[config.mk]
export PLATFORM = asap7
export DESIGN_NAME = msg_serializer
export DESIGN_NICKNAME = d
export VERILOG_FILES = /design/src/rtl/msg_serializer.sv
export SDC_FILE = /design/constraint.sdc
export NUM_CORES = 1
export LEC_CHECK = 0
export BUFFER_PORTS_ARGS = -buffer_cell BUFx4_ASAP7_75t_R
export CORE_MARGIN = 1.5
export CORE_UTILIZATION = 55
export CORNER = WC
export DETAILED_ROUTE_END_ITERATION = 10
export GPL_TIMING_DRIVEN = 0
export PLACE_DENSITY_LB_ADDON = 0.2
export SYNTH_ARGS = -nofsm -noshare
export SYNTH_HDL_FRONTEND = slang
export SYNTH_SLANG_ARGS = --single-unit
[constraint.sdc]
# times in ps, capacitances in fF
create_clock -name clk -period 371 [get_ports clk]
set_input_delay 37.1 -clock clk [delete_from_list [all_inputs] [get_ports clk]]
set_output_delay 37.1 -clock clk [all_outputs]
set_load 2 [all_outputs]
[src/rtl/msg_serializer.sv]
// msg_serializer: splits MSG_W-bit messages into KEY_W-bit chunks with valid/ready on both sides.
// MSG_SERIALIZER_LSB_FIRST_EN selects LSB-chunk-first order; MSB-chunk-first otherwise.
module msg_serializer #(
    parameter int MSG_W = 64,
    parameter int KEY_W = 8,
    localparam int N_CHK = MSG_W / KEY_W,
    localparam int IDX_W = (N_CHK > 1) ? $clog2(N_CHK) : 1
) (
    input  logic             clk,
    input  logic             rst,
    input  logic             in_valid,
    output logic             in_ready,
    input  logic [MSG_W-1:0] in_msg,
    output logic             out_valid,
    input  logic             out_ready,
    output logic [KEY_W-1:0] out_chunk,
    output logic [IDX_W-1:0] out_idx,
    output logic             out_last,
    output logic             busy
);
    if (KEY_W < 1 || KEY_W > MSG_W || (MSG_W % KEY_W) != 0) begin : g_bad_params
        $error("msg_serializer: MSG_W must be a positive multiple of KEY_W");
    end

    typedef enum logic {IDLE, SHIFT} state_t;

    state_t           state, state_nx;
    logic [MSG_W-1:0] shift_reg, shift_nx, shifted;
    logic [IDX_W-1:0] idx, idx_nx;
    logic             last, fire, load;

`ifdef MSG_SERIALIZER_LSB_FIRST_EN
    assign out_chunk = shift_reg[KEY_W-1:0];
    assign shifted   = shift_reg >> KEY_W;
`else
    assign out_chunk = shift_reg[MSG_W-1 -: KEY_W];
    assign shifted   = shift_reg << KEY_W;
`endif

    assign out_valid = state == SHIFT;
    assign busy      = out_valid;
    assign out_idx   = idx;
    assign last      = idx == IDX_W'(N_CHK - 1);
    assign out_last  = last & out_valid;
    assign fire      = out_valid & out_ready;
    // Accepting the last chunk frees the register, so a new message can land in the same edge.
    assign in_ready  = !rst & ((state == IDLE) | (fire & last));
    assign load      = in_valid & in_ready;

    always_comb begin
        state_nx = load ? SHIFT : (fire & last) ? IDLE : state;
        shift_nx = load ? in_msg : fire ? shifted : shift_reg;
        idx_nx   = (load | (fire & last)) ? '0 : fire ? idx + IDX_W'(1) : idx;
    end

    always_ff @(posedge clk) begin
        if (rst) begin
            state     <= IDLE;
            shift_reg <= '0;
            idx       <= '0;
        end else begin
            state     <= state_nx;
            shift_reg <= shift_nx;
            idx       <= idx_nx;
        end
    end
endmodule

[asap7_excerpts/config.mk]
# From asap7/config.mk (excerpt)
# A value set with ?= is a default, which the design's own settings replace.
export DONT_USE_CELLS          = *x1p*_ASAP7* *xp*_ASAP7*
export DONT_USE_CELLS          += SDF* ICG*
export MIN_ROUTING_LAYER       ?= M2
export MIN_CLK_ROUTING_LAYER   ?= M4
export MAX_ROUTING_LAYER       ?= M7
[asap7_excerpts/tech.lef]
# From asap7/lef/asap7_tech_1x_201209.lef (excerpt)
LAYER M1
  TYPE ROUTING ;
  DIRECTION VERTICAL ;
  PITCH 0.036 ;
  WIDTH 0.018 ;
END M1
LAYER M2
  TYPE ROUTING ;
  DIRECTION HORIZONTAL ;
  WIDTH 0.018 ;
  PITCH 0.045 0.036 ;
END M2
LAYER M3
  TYPE ROUTING ;
  DIRECTION VERTICAL ;
  PITCH 0.036 ;
  WIDTH 0.018 ;
END M3
LAYER M4
  TYPE ROUTING ;
  DIRECTION HORIZONTAL ;
  PITCH 0.048 ;
  WIDTH 0.024 ;
END M4
LAYER M5
  TYPE ROUTING ;
  DIRECTION VERTICAL ;
  PITCH 0.048 ;
  WIDTH 0.024 ;
END M5
LAYER M6
  TYPE ROUTING ;
  DIRECTION HORIZONTAL ;
  PITCH 0.064 ;
  WIDTH 0.032 ;
END M6
LAYER M7
  TYPE ROUTING ;
  DIRECTION VERTICAL ;
  PITCH 0.064 ;
  WIDTH 0.032 ;
  TYPE ROUTING ;
  DIRECTION VERTICAL ;
END M7
# From asap7/lef/asap7sc7p5t_28_R_1x_220121a.lef (excerpt)
SITE asap7sc7p5t
  CLASS CORE ;
  SIZE 0.054 BY 0.270 ;
END asap7sc7p5t
[asap7_excerpts/setRC.tcl]
# From asap7/setRC.tcl (excerpt)
# Resistance in kohm and capacitance in fF, per um of wire. Final timing uses extracted values instead.
set_layer_rc -layer M2 -resistance 4.62311E-02 -capacitance 1.84542E-01
set_layer_rc -layer M3 -resistance 3.63251E-02 -capacitance 1.53955E-01
set_layer_rc -layer M4 -resistance 2.03083E-02 -capacitance 1.89434E-01
set_layer_rc -layer M5 -resistance 1.93005E-02 -capacitance 1.71593E-01
set_layer_rc -layer M6 -resistance 1.18619E-02 -capacitance 1.76146E-01
set_layer_rc -layer M7 -resistance 1.25311E-02 -capacitance 1.47030E-01
set_wire_rc -signal -resistance 3.23151E-02 -capacitance 1.73323E-01
set_wire_rc -clock -resistance 5.13971E-02 -capacitance 1.44549E-01
[asap7_excerpts/cells.lib]
/* Parts of the Liberty data used for synthesis and timing (excerpt, values as in the source).
   Cells: for some kinds of gate, the type with the most instances after synthesis. Some cells of
   the worst setup path after synthesis are included. Delay tables are given for some arcs of that
   path, cut to the rows and columns near its slews and loads. The other tables are samples, cut to
   their first index points. All files have the units and conditions of the first. Everything else
   is left out. */
/* asap7/lib/NLDM/asap7sc7p5t_AO_RVT_SS_nldm_211120.lib.gz */
library (asap7sc7p5t_AO_RVT_SS_nldm_211120) {
  delay_model : table_lookup;
  capacitive_load_unit (1,ff);
  leakage_power_unit : "1pW";
  time_unit : "1ps";
  voltage_unit : "1V";
  nom_temperature : 100;
  nom_voltage : 0.63;
  operating_conditions (PVT_0P63V_100C) {
    process : 1;
    temperature : 100;
    voltage : 0.63;
  }
  lu_table_template (delay_template_7x7_x1) {
    variable_1 : input_net_transition;
    variable_2 : total_output_net_capacitance;
  }
  cell (AO21x2_ASAP7_75t_R) {
    area : 0.10206;
    leakage_power () {
      value : 2239.41;
    }
    pin (Y) {
      direction : output;
      function : "(A1 * A2) + (B)";
      max_capacitance : 92.16;
      timing () {
        related_pin : "A1";
        timing_sense : positive_unate;
        timing_type : combinational;
        cell_rise (delay_template_7x7_x1) {
          index_1 ("20, 40");
          index_2 ("1.44, 2.88");
          values ( \
            "33.1357, 38.8617", \
            "37.9767, 43.701" \
          );
        }
      }
      timing () {
        related_pin : "A2";
        timing_sense : positive_unate;
        timing_type : combinational;
        cell_fall (delay_template_7x7_x1) {
          index_1 ("40, 80");
          index_2 ("1.44, 2.88, 5.76");
          values ( \
            "46.0266, 51.2929, 59.7023", \
            "56.3275, 61.8239, 70.7593" \
          );
        }
      }
    }
    pin (A1) {
      direction : input;
      capacitance : 0.514953;
    }
    pin (A2) {
      direction : input;
      capacitance : 0.529686;
    }
    pin (B) {
      direction : input;
      capacitance : 0.530288;
    }
  }
}
/* asap7/lib/NLDM/asap7sc7p5t_INVBUF_RVT_SS_nldm_220122.lib.gz */
library (asap7sc7p5t_INVBUF_RVT_SS_nldm_211120) {
  lu_table_template (delay_template_7x7_x1) {
    variable_1 : input_net_transition;
    variable_2 : total_output_net_capacitance;
  }
  cell (BUFx6f_ASAP7_75t_R) {
    area : 0.1458;
    pin (Y) {
      direction : output;
      function : "A";
      max_capacitance : 184.32;
      timing () {
        related_pin : "A";
        timing_sense : positive_unate;
        timing_type : combinational;
        cell_rise (delay_template_7x7_x1) {
          index_1 ("40, 80");
          index_2 ("2.88, 5.76, 11.52");
          values ( \
            "32.6793, 36.4116, 43.1712", \
            "41.9632, 45.89, 52.7456" \
          );
        }
      }
    }
    pin (A) {
      direction : input;
      capacitance : 1.11924;
    }
  }
  cell (INVx1_ASAP7_75t_R) {
    area : 0.04374;
    leakage_power () {
      value : 707.158;
    }
    pin (Y) {
      direction : output;
      function : "!A";
      max_capacitance : 46.08;
    }
    pin (A) {
      direction : input;
      capacitance : 0.578766;
    }
  }
}
/* asap7/lib/NLDM/asap7sc7p5t_SEQ_RVT_SS_nldm_220123.lib */
library (asap7sc7p5t_SEQ_RVT_SS_nldm_220123) {
  lu_table_template (delay_template_7x7) {
    variable_1 : input_net_transition;
    variable_2 : total_output_net_capacitance;
  }
  power_lut_template (passive_power_template_7x1) {
    variable_1 : input_transition_time;
  }
  cell (DFFHQNx1_ASAP7_75t_R) {
    area : 0.2916;
    leakage_power () {
      value : 3148.24;
    }
    pin (QN) {
      direction : output;
      function : "IQN";
      max_capacitance : 46.08;
      timing () {
        related_pin : "CLK";
        timing_sense : non_unate;
        timing_type : rising_edge;
        cell_rise (delay_template_7x7) {
          index_1 ("5, 10");
          index_2 ("1.44, 2.88, 5.76, 11.52");
          values ( \
            "76.5347, 89.0468, 110.158, 148.157", \
            "78.3365, 90.8545, 111.962, 149.964" \
          );
        }
      }
    }
    pin (CLK) {
      direction : input;
      capacitance : 0.446638;
      internal_power () {
        when : "(!D * !QN)";
        fall_power (passive_power_template_7x1) {
          index_1 ("5, 10");
          values ( \
            "0.451302, 0.449199" \
          );
        }
      }
    }
    pin (D) {
      direction : input;
      capacitance : 0.524726;
    }
    ff (IQN,IQNN) {
      clocked_on : "CLK";
      next_state : "!D";
    }
  }
}
/* asap7/lib/NLDM/asap7sc7p5t_SIMPLE_RVT_SS_nldm_211120.lib.gz */
library (asap7sc7p5t_SIMPLE_RVT_SS_nldm_211120) {
  lu_table_template (delay_template_7x7_x1) {
    variable_1 : input_net_transition;
    variable_2 : total_output_net_capacitance;
  }
  power_lut_template (power_template_7x7_x1) {
    variable_1 : input_transition_time;
    variable_2 : total_output_net_capacitance;
  }
  cell (AND3x1_ASAP7_75t_R) {
    area : 0.08748;
    leakage_power () {
      value : 1507.8;
    }
    pin (Y) {
      direction : output;
      function : "(A * B * C)";
      max_capacitance : 46.08;
      internal_power () {
        related_pin : "C";
        rise_power (power_template_7x7_x1) {
          index_1 ("5, 10, 20");
          index_2 ("0.72, 1.44");
          values ( \
            "0.080771, 0.0837725", \
            "0.0788434, 0.0817782", \
            "0.0761583, 0.0789073" \
          );
        }
      }
    }
    pin (A) {
      direction : input;
      capacitance : 0.548668;
    }
    pin (B) {
      direction : input;
      capacitance : 0.511133;
    }
    pin (C) {
      direction : input;
      capacitance : 0.510343;
    }
  }
  cell (NAND2x2_ASAP7_75t_R) {
    area : 0.1458;
    pin (Y) {
      direction : output;
      function : "(!A) + (!B)";
      max_capacitance : 92.16;
      timing () {
        related_pin : "A";
        timing_sense : negative_unate;
        timing_type : combinational;
        cell_rise (delay_template_7x7_x1) {
          index_1 ("20, 40, 80");
          index_2 ("5.76, 11.52");
          values ( \
            "34.3372, 53.0471", \
            "42.0363, 60.6491", \
            "56.1302, 75.4847" \
          );
        }
      }
    }
    pin (A) {
      direction : input;
      capacitance : 1.79122;
    }
    pin (B) {
      direction : input;
      capacitance : 1.91095;
    }
  }
  cell (NOR3x1_ASAP7_75t_R) {
    area : 0.16038;
    pin (Y) {
      direction : output;
      function : "(!A * !B * !C)";
      max_capacitance : 46.08;
      timing () {
        related_pin : "C";
        timing_sense : negative_unate;
        timing_type : combinational;
        cell_fall (delay_template_7x7_x1) {
          index_1 ("40, 80");
          index_2 ("1.44, 2.88");
          values ( \
            "32.5892, 40.0258", \
            "45.216, 54.5485" \
          );
        }
      }
    }
    pin (A) {
      direction : input;
      capacitance : 1.23665;
    }
    pin (B) {
      direction : input;
      capacitance : 1.19875;
    }
    pin (C) {
      direction : input;
      capacitance : 1.15363;
    }
  }
}
======== Word level (Yosys, flattened, before mapping) ========
Cells that the tools add are included.
word-level totals
  register bits ........................... 68
  input bits .............................. 68
  output and inout bits ................... 15
  logic and storage cells ................. 21
operators by class
  add/sub/neg operators ................... 1
  eq/ne operators ......................... 1
  multiplexer cells ....................... 4
  bitwise gates (word level) .............. 8
  reductions and logical operators ........ 4
operator list
  operator                                     count
  two-way mux 64 bit                           2
  bitwise AND 1 bit                            5
  nonzero test 2 bit                           2
  adder 3 x 1 -> 3 bit, second input constant  1
  == test 3 bit, second input constant         1
  two-way mux 1 bit                            2
  bitwise OR 1 bit                             2
  OR reduction 2 bit                           1
  zero test 1 bit                              1
  inverter 1 bit                               1

======== Logic depth before layout (Yosys ltp) ========
  depth after elaboration ................. 7
  depth in mapped cells ................... 7
  depth with buffers taken out ............ 4

======== Worst setup path before layout ========
OpenSTA, ideal clock, no wires.
  path kind ............................... register to register
  from .................................... register idx[1] (netlist: out_idx[1])
  to ...................................... register shift_reg[33]
  setup time .............................. 28.2 ps
  arrival ................................. 311.8 ps
  required time ........................... 342.8 ps
  setup slack ............................. 31.0 ps
  cell stages (with the launch flop) ...... 6
  buffers on the path ..................... 1
  period minus slack after synthesis ...... 340.0 ps
  cell sequence ........................... DFFHQNx1 -> NOR3x1 -> AO21x2 -> NAND2x2 -> BUFx6f -> AO21x2
on the way
  word-level cells in the longest chain between the ends .. 6
  elaborated cells between the ends (all ways) .. 7
  classes of those cells .................. 1 x eq/ne; 1 x mux; 4 x bitwise; 1 x reduce/logical
RTL lines
  item                                                             RTL line  RTL
  from (decl)                                                      29        logic [IDX_W-1:0] idx, idx_nx;
  from (signal assigned)                                           64        idx <= idx_nx;
  == test 3 bit (*)                                                43        assign last = idx == IDX_W'(N_CHK - 1);
  bitwise AND 1 bit (*)                                            47        assign in_ready = !rst & ((state == IDLE) | (fire & last));
  bitwise OR 1 bit (*)                                             47
  bitwise AND 1 bit (*)                                            47
  bitwise AND 1 bit (*)                                            48        assign load = in_valid & in_ready;
  two-way mux 64 bit / nonzero test 2 bit (equally long branches)  n/a
  to (signal assigned)                                             63        shift_reg <= shift_nx;
  to (decl)                                                        28        logic [MSG_W-1:0] shift_reg, shift_nx, shifted;
Every way passes the cells marked *; elsewhere a longest branch is shown, timed or not.
A chain may end at the register's enable or synchronous reset.

======== Worst setup path after layout ========
  from .................................... register state (netlist: busy)
  to ...................................... output in_ready
on the way
  word-level cells in the longest chain between the ends .. 4
  elaborated cells between the ends (all ways) .. 5
  classes of those cells .................. 5 x bitwise
RTL lines
  item                    RTL line  RTL
  from (decl)             27        state_t state, state_nx;
  from (signal assigned)  62        state <= state_nx;
  bitwise AND 1 bit       45        assign fire = out_valid & out_ready;
  bitwise AND 1 bit       47
  bitwise OR 1 bit (*)    47
  bitwise AND 1 bit (*)   47
  to (decl)               12        output logic in_ready,
Marks and branches as above.

======== The excerpt's cells in the synthesized netlist ========
instances and area
  cell                           count  area (um^2)
  AND3x1                         112    9.798
  DFFHQNx1                       68     19.829
  AO21x2                         61     6.226
  INVx1                          31     1.356
  BUFx6f                         6      0.875
  NAND2x2                        2      0.292
  NOR3x1                         1      0.160
  types not in the excerpt (17)  138    17.146
  all cells                      419    55.681

======== Cell delays on the worst setup path before layout ========
OpenSTA, ideal clock, no wires.
start of the path
  path kind ............................... register to register
  launch clock arrival .................... 0.0 ps
arcs
  cell      arc      edge in and out  input transition (ps)  fanout  load (fF)  arc delay (ps)
  DFFHQNx1  CLK->QN  rise->rise       0.0                    4       3.35       90.7
  NOR3x1    C->Y     rise->fall       65.2                   2       1.45       40.6
  AO21x2    A2->Y    fall->fall       40.1                   4       4.92       57.3
  NAND2x2   A->Y     fall->rise       34.7                   10      8.77       49.8
  BUFx6f    A->Y     rise->rise       74.7                   10      5.15       43.8
  AO21x2    A1->Y    rise->rise       20.7                   1       0.52       29.7
end of the path
  arrival ................................. 311.8 ps
  required time ........................... 342.8 ps
  setup slack ............................. 31.0 ps

==> impl.org <==
** Run status
- Run status :: finished with violations
- The final reports fail on setup timing.

** Logic synthesis
- Count leader, synth :: AND3x1_ASAP7_75t_R
- Complex-gate fraction of the synthesized area :: 0.317
- Share of synthesized area occupied by flip-flops and latches :: 0.356
- Dominant register cell in the synthesized netlist :: DFFHQNx1_ASAP7_75t_R
- Of the total synthesized cell area, the portion taken by AND, OR, NAND and NOR gates is 0.193.
- Unique masters post-synth :: 24
- Share of synthesized cell area in full adder, half adder and majority cells :: 0
- Commonest cells post-synth :: AND3x1_ASAP7_75t_R (112), DFFHQNx1_ASAP7_75t_R (68), AO21x2_ASAP7_75t_R (61)
- Net count after synthesis :: slightly below 500
- Number of instances in the synthesized netlist :: 419
- Post-synthesis cell type with the largest combined area :: DFFHQNx1_ASAP7_75t_R
- Post-Syn Area :: ~56 sq um
- Area share of xor/xnor cells in the synthesized design :: 0.00288
- Number of synthesized register bits :: slightly below 70
- Cell types with the largest area share after synthesis :: DFFHQNx1_ASAP7_75t_R (36%), AND3x1_ASAP7_75t_R (18%), AOI211x1_ASAP7_75t_R (12%)
- Of the post-synthesis cell area, the dominant cell type holds 0.356.
- For this run, the number of Yosys warnings is 1.
- In this run the mean area of a mapped cell was approximately 0.13 sq um.
- Main combinational cell family by area after synthesis :: compound AO/OA/AOI/OAI gates
- Share of synthesized flip-flops with an asynchronous set or reset :: 0

** Global route
- The via count of the first global-routing pass was between 4,000 and 5,000.
- Entering global routing, the biggest net connects 12 pins.
- After global routing the overflow that remains totals 0.
- The first global-routing pass estimated ~2100 um of wire.
- For this run, the total global-route usage over all layers was measured as 0.0952.

** Setup path
- The critical path is of the reg2out type.
- Critical Path RT :: approximately 330 ps
- Worst Reg-to-Reg Cells :: 7
- Most prevalent standard cell on the critical path :: BUFx12f_ASAP7_75t_R
- CP max stage delay :: about 95 ps
- Setup slack on the worst reg-to-reg path comes out at -25 ps.
- The signal on the critical path passes through BUFx12 > AO21x2 > BUFx12f > BUFx12f > AND2x4 > BUFx6f.
- The number of buffers and inverters on the critical path is 4.
- Of all nets on the critical path, the largest fanout is 2.
- The most critical setup path has its endpoint at in_ready.
- WP data arrival :: around 390 ps
- The critical path runs through a total of 6 cells.
- In this run the critical register-to-register path is launched from busy.
- STA classifies the critical path endpoint as an output pin.
- In this design, the largest share of critical-path delay is due to buffers and inverters.
- RR Endpoint :: shift_reg[25]
- First element of the critical path :: busy
- Startpoint kind of the worst setup timing path :: register
- Master of the slowest instance on the critical path :: DFFHQNx1_ASAP7_75t_R

** Place
- Half-perimeter wire length after placement :: 925 um
- Number of port buffers :: 81
- Cell total after placement :: 572
- Placer Congestion :: roughly 0.56

** Route
- Summed over all layers, the routed wires come to 1350 um.
- Across all layers, the routed design uses 4,656 vias.
- Via density per instance :: ~7
- Average wire per standard cell :: 2.00 um
- For this block, the initial DRC count from the detailed router was ~130.
- Remaining design rule violation count :: 0
- Once detail routing completed, the nets flagged for antenna violations numbered 0.
- Count of TritonRoute iterations in the first routing pass :: 4

** Hold path
- HP Start :: in_valid
- Worst hold-check path type :: in2reg

** Final layout
- For this run, the share of the core covered by cells in the final layout is 0.769.
- The register with the most flip-flops in the layout has 64 of them.
- Number of inserted filler cells in the final layout :: roughly 470
- FF+latch area :: 19.8 sq um
- In the final layout, the share of cells above drive strength 1 is 0.536.
- The finished layout holds 671 standard cells, fillers aside.
- The number of antenna diodes in the final layout is 0.
- Multi-input gate area in the final layout :: 28.8 sq um
- Area growth syn-to-layout :: 34.9%
- Final Net Count :: 663

** Timing
- Finish-stage setup viols :: 67
- Final Cycle Share :: 1.15
- For the final database, setup skew stands at around 11 ps.
- Setup repair after global routing could not meet its margin everywhere.
- Time the final worst path needs with I/O delays and setup :: roughly 430 ps
- After layout, the worst setup slack is -54.8 ps.
- At the pin with the least slew margin, the transition time is approximately 130 ps.
- Hold timing on the final database bottoms out at a slack of between 7 and 8 ps.
- Worst slew margin relative to its limit :: 0.582
- Number of pins with negative max-slew slack in the final report :: 0
- Timing would allow up to 2350 MHz.
- Final hold violation count :: 0

** Power and ir drop
- Max rail drop VDD :: around 3400 uV
- Power spent charging and discharging nets :: between 100 and 150 uW
- The share of total power dissipated in combinational logic is 0.263.
- Summed over all cells, the static leakage comes to 0.996 uW.
- Of the total power, registers draw 0.437.
- Share of total power in the clock network :: 0.300
- Total internal power :: 339 uW
- Total design power :: roughly 460 uW
- Power spread over the standard cell area amounts to ~6100 nW/um^2.
- Net switching share of the total power :: 0.258

** Floorplan
- In this run the vertical extent of the chip is between 10 and 15 um.
- The core region is between 90 and 100 sq um.
- The die is roughly 13 um wide.
- In this run the core area contains 36 standard-cell rows.
- Die ar. :: 171 sq um
- Number of I/O pins :: 83
- The initial utilization of the core area, before any placement, comes to 0.570.

** CTS
- Counting every sink on the clock net gives 68.
- Clock-pin slew of the registers on the worst-case setup and hold paths :: roughly 52 ps
- The clock reaches the later pin of the worst-skew pair after slightly below 100 ps.
- The H-tree was split into 3 levels.
- TritonCTS built the clock tree.
- In this run, CTS created clock tree buffers numbering 9.
- The longest clock path from root to sink contains 2 buffers.
- CTS placed an instance of BUFx2_ASAP7_75t_R at the clock tree root.

** Run
- Max-cap violations in this run came to 0.
==> routing by layer <==
layer	GRT usage	wire, um	vias up	share of wire
M1	-	-	1839	-
M2	0.212	493	2437	0.37
M3	0.189	648	323	0.48
M4	0.0318	142	57	0.11
M5	0.0305	61	0	0.045
M6	0	0	0	0
M7	0	0	-	0
==> cells in the final DEF (no fill, tap or decap), types with 3 or more instances in the layout <==
cell	instances
AND3x1_ASAP7_75t_R	112
AO21x1_ASAP7_75t_R	13
AO21x2_ASAP7_75t_R	61
AOI211x1_ASAP7_75t_R	39
BUFx12f_ASAP7_75t_R	5
BUFx2_ASAP7_75t_R	110
BUFx3_ASAP7_75t_R	12
BUFx4_ASAP7_75t_R	80
BUFx4f_ASAP7_75t_R	4
BUFx6f_ASAP7_75t_R	17
DFFHQNx1_ASAP7_75t_R	68
INVx1_ASAP7_75t_R	31
INVx3_ASAP7_75t_R	3
NAND2x2_ASAP7_75t_R	3
OA211x2_ASAP7_75t_R	17
OAI21x1_ASAP7_75t_R	10
==> layout make-up <==
cell class | count | area share
buffer | 54 | 0.0780
clock buffer | 14 | 0.0256
clock inverter | 1 | 0.000971
inverter | 33 | 0.0200
multi-input combinational | 265 | 0.383
sequential | 68 | 0.264
tap | 72 | 0.0280
timing repair buffer | 164 | 0.200
==> worst min-delay path by stage <==
stage                          endpoint  slack, ps  cells after the start
after floorplan                    busy         48                      2
after global placement             busy         93                      3
after detailed placement           busy         93                      3
after CTS                 shift_reg[52]       0.05                      3
after global routing               busy          4                      4
final                              busy          8                      4
==> what timing repair did <==
| item | CTS | global route |
|---|---|---|
| pin swaps | 1 | 1 |
| gates resized for setup | 13 | 18 |
| hold buffers | 54 | 11 |
| endpoints found under the setup margin | 64 | 66 |
| cloned | 3 | 4 |
| setup buffers | 11 | 1 |
| endpoints found under the hold margin | 54 | 11 |
==> worst reg2reg max path: stages, from the launching register on <==
cell and delay [ps]:
DFFHQNx1_ASAP7_75t_R 95, BUFx12_ASAP7_75t_R 46, AO21x2_ASAP7_75t_R 46, BUFx2_ASAP7_75t_R 34, BUFx6f_ASAP7_75t_R 30, NAND2x2_ASAP7_75t_R 46, BUFx6f_ASAP7_75t_R 48, AO21x2_ASAP7_75t_R 30
==> stage by stage <==
stage / setup slack (ps) / setup TNS (ps) / instance area [sq um]
2_1_floorplan: 31.0 / 0 / 55.7
3_3_place_gp: -12.3 / -90.3 / 66.0
3_5_place_dp: -14.6 / -193 / 66.0
4_1_cts: -54.6 / -855 / 73.3
5_1_grt: -67.9 / -1775 / 75.1
6_report: -54.8 / -1173 / 75.1
==> power groups by stage <==
stage	registers, uW	logic, uW	clock network, uW
floorplan	206	76.9	0
global placement	207	103	0
detailed placement	207	104	0
CTS	200	116	137
global route	201	126	143
finish	200	121	138
==> cells by family after synthesis <==
logic type	after synthesis
AO/OA/AOI/OAI	143
XOR/XNOR	1
buffers and inverters	87
flip-flops	68
AND/OR/NAND/NOR	120
Power figures use the tool's default switching activity.
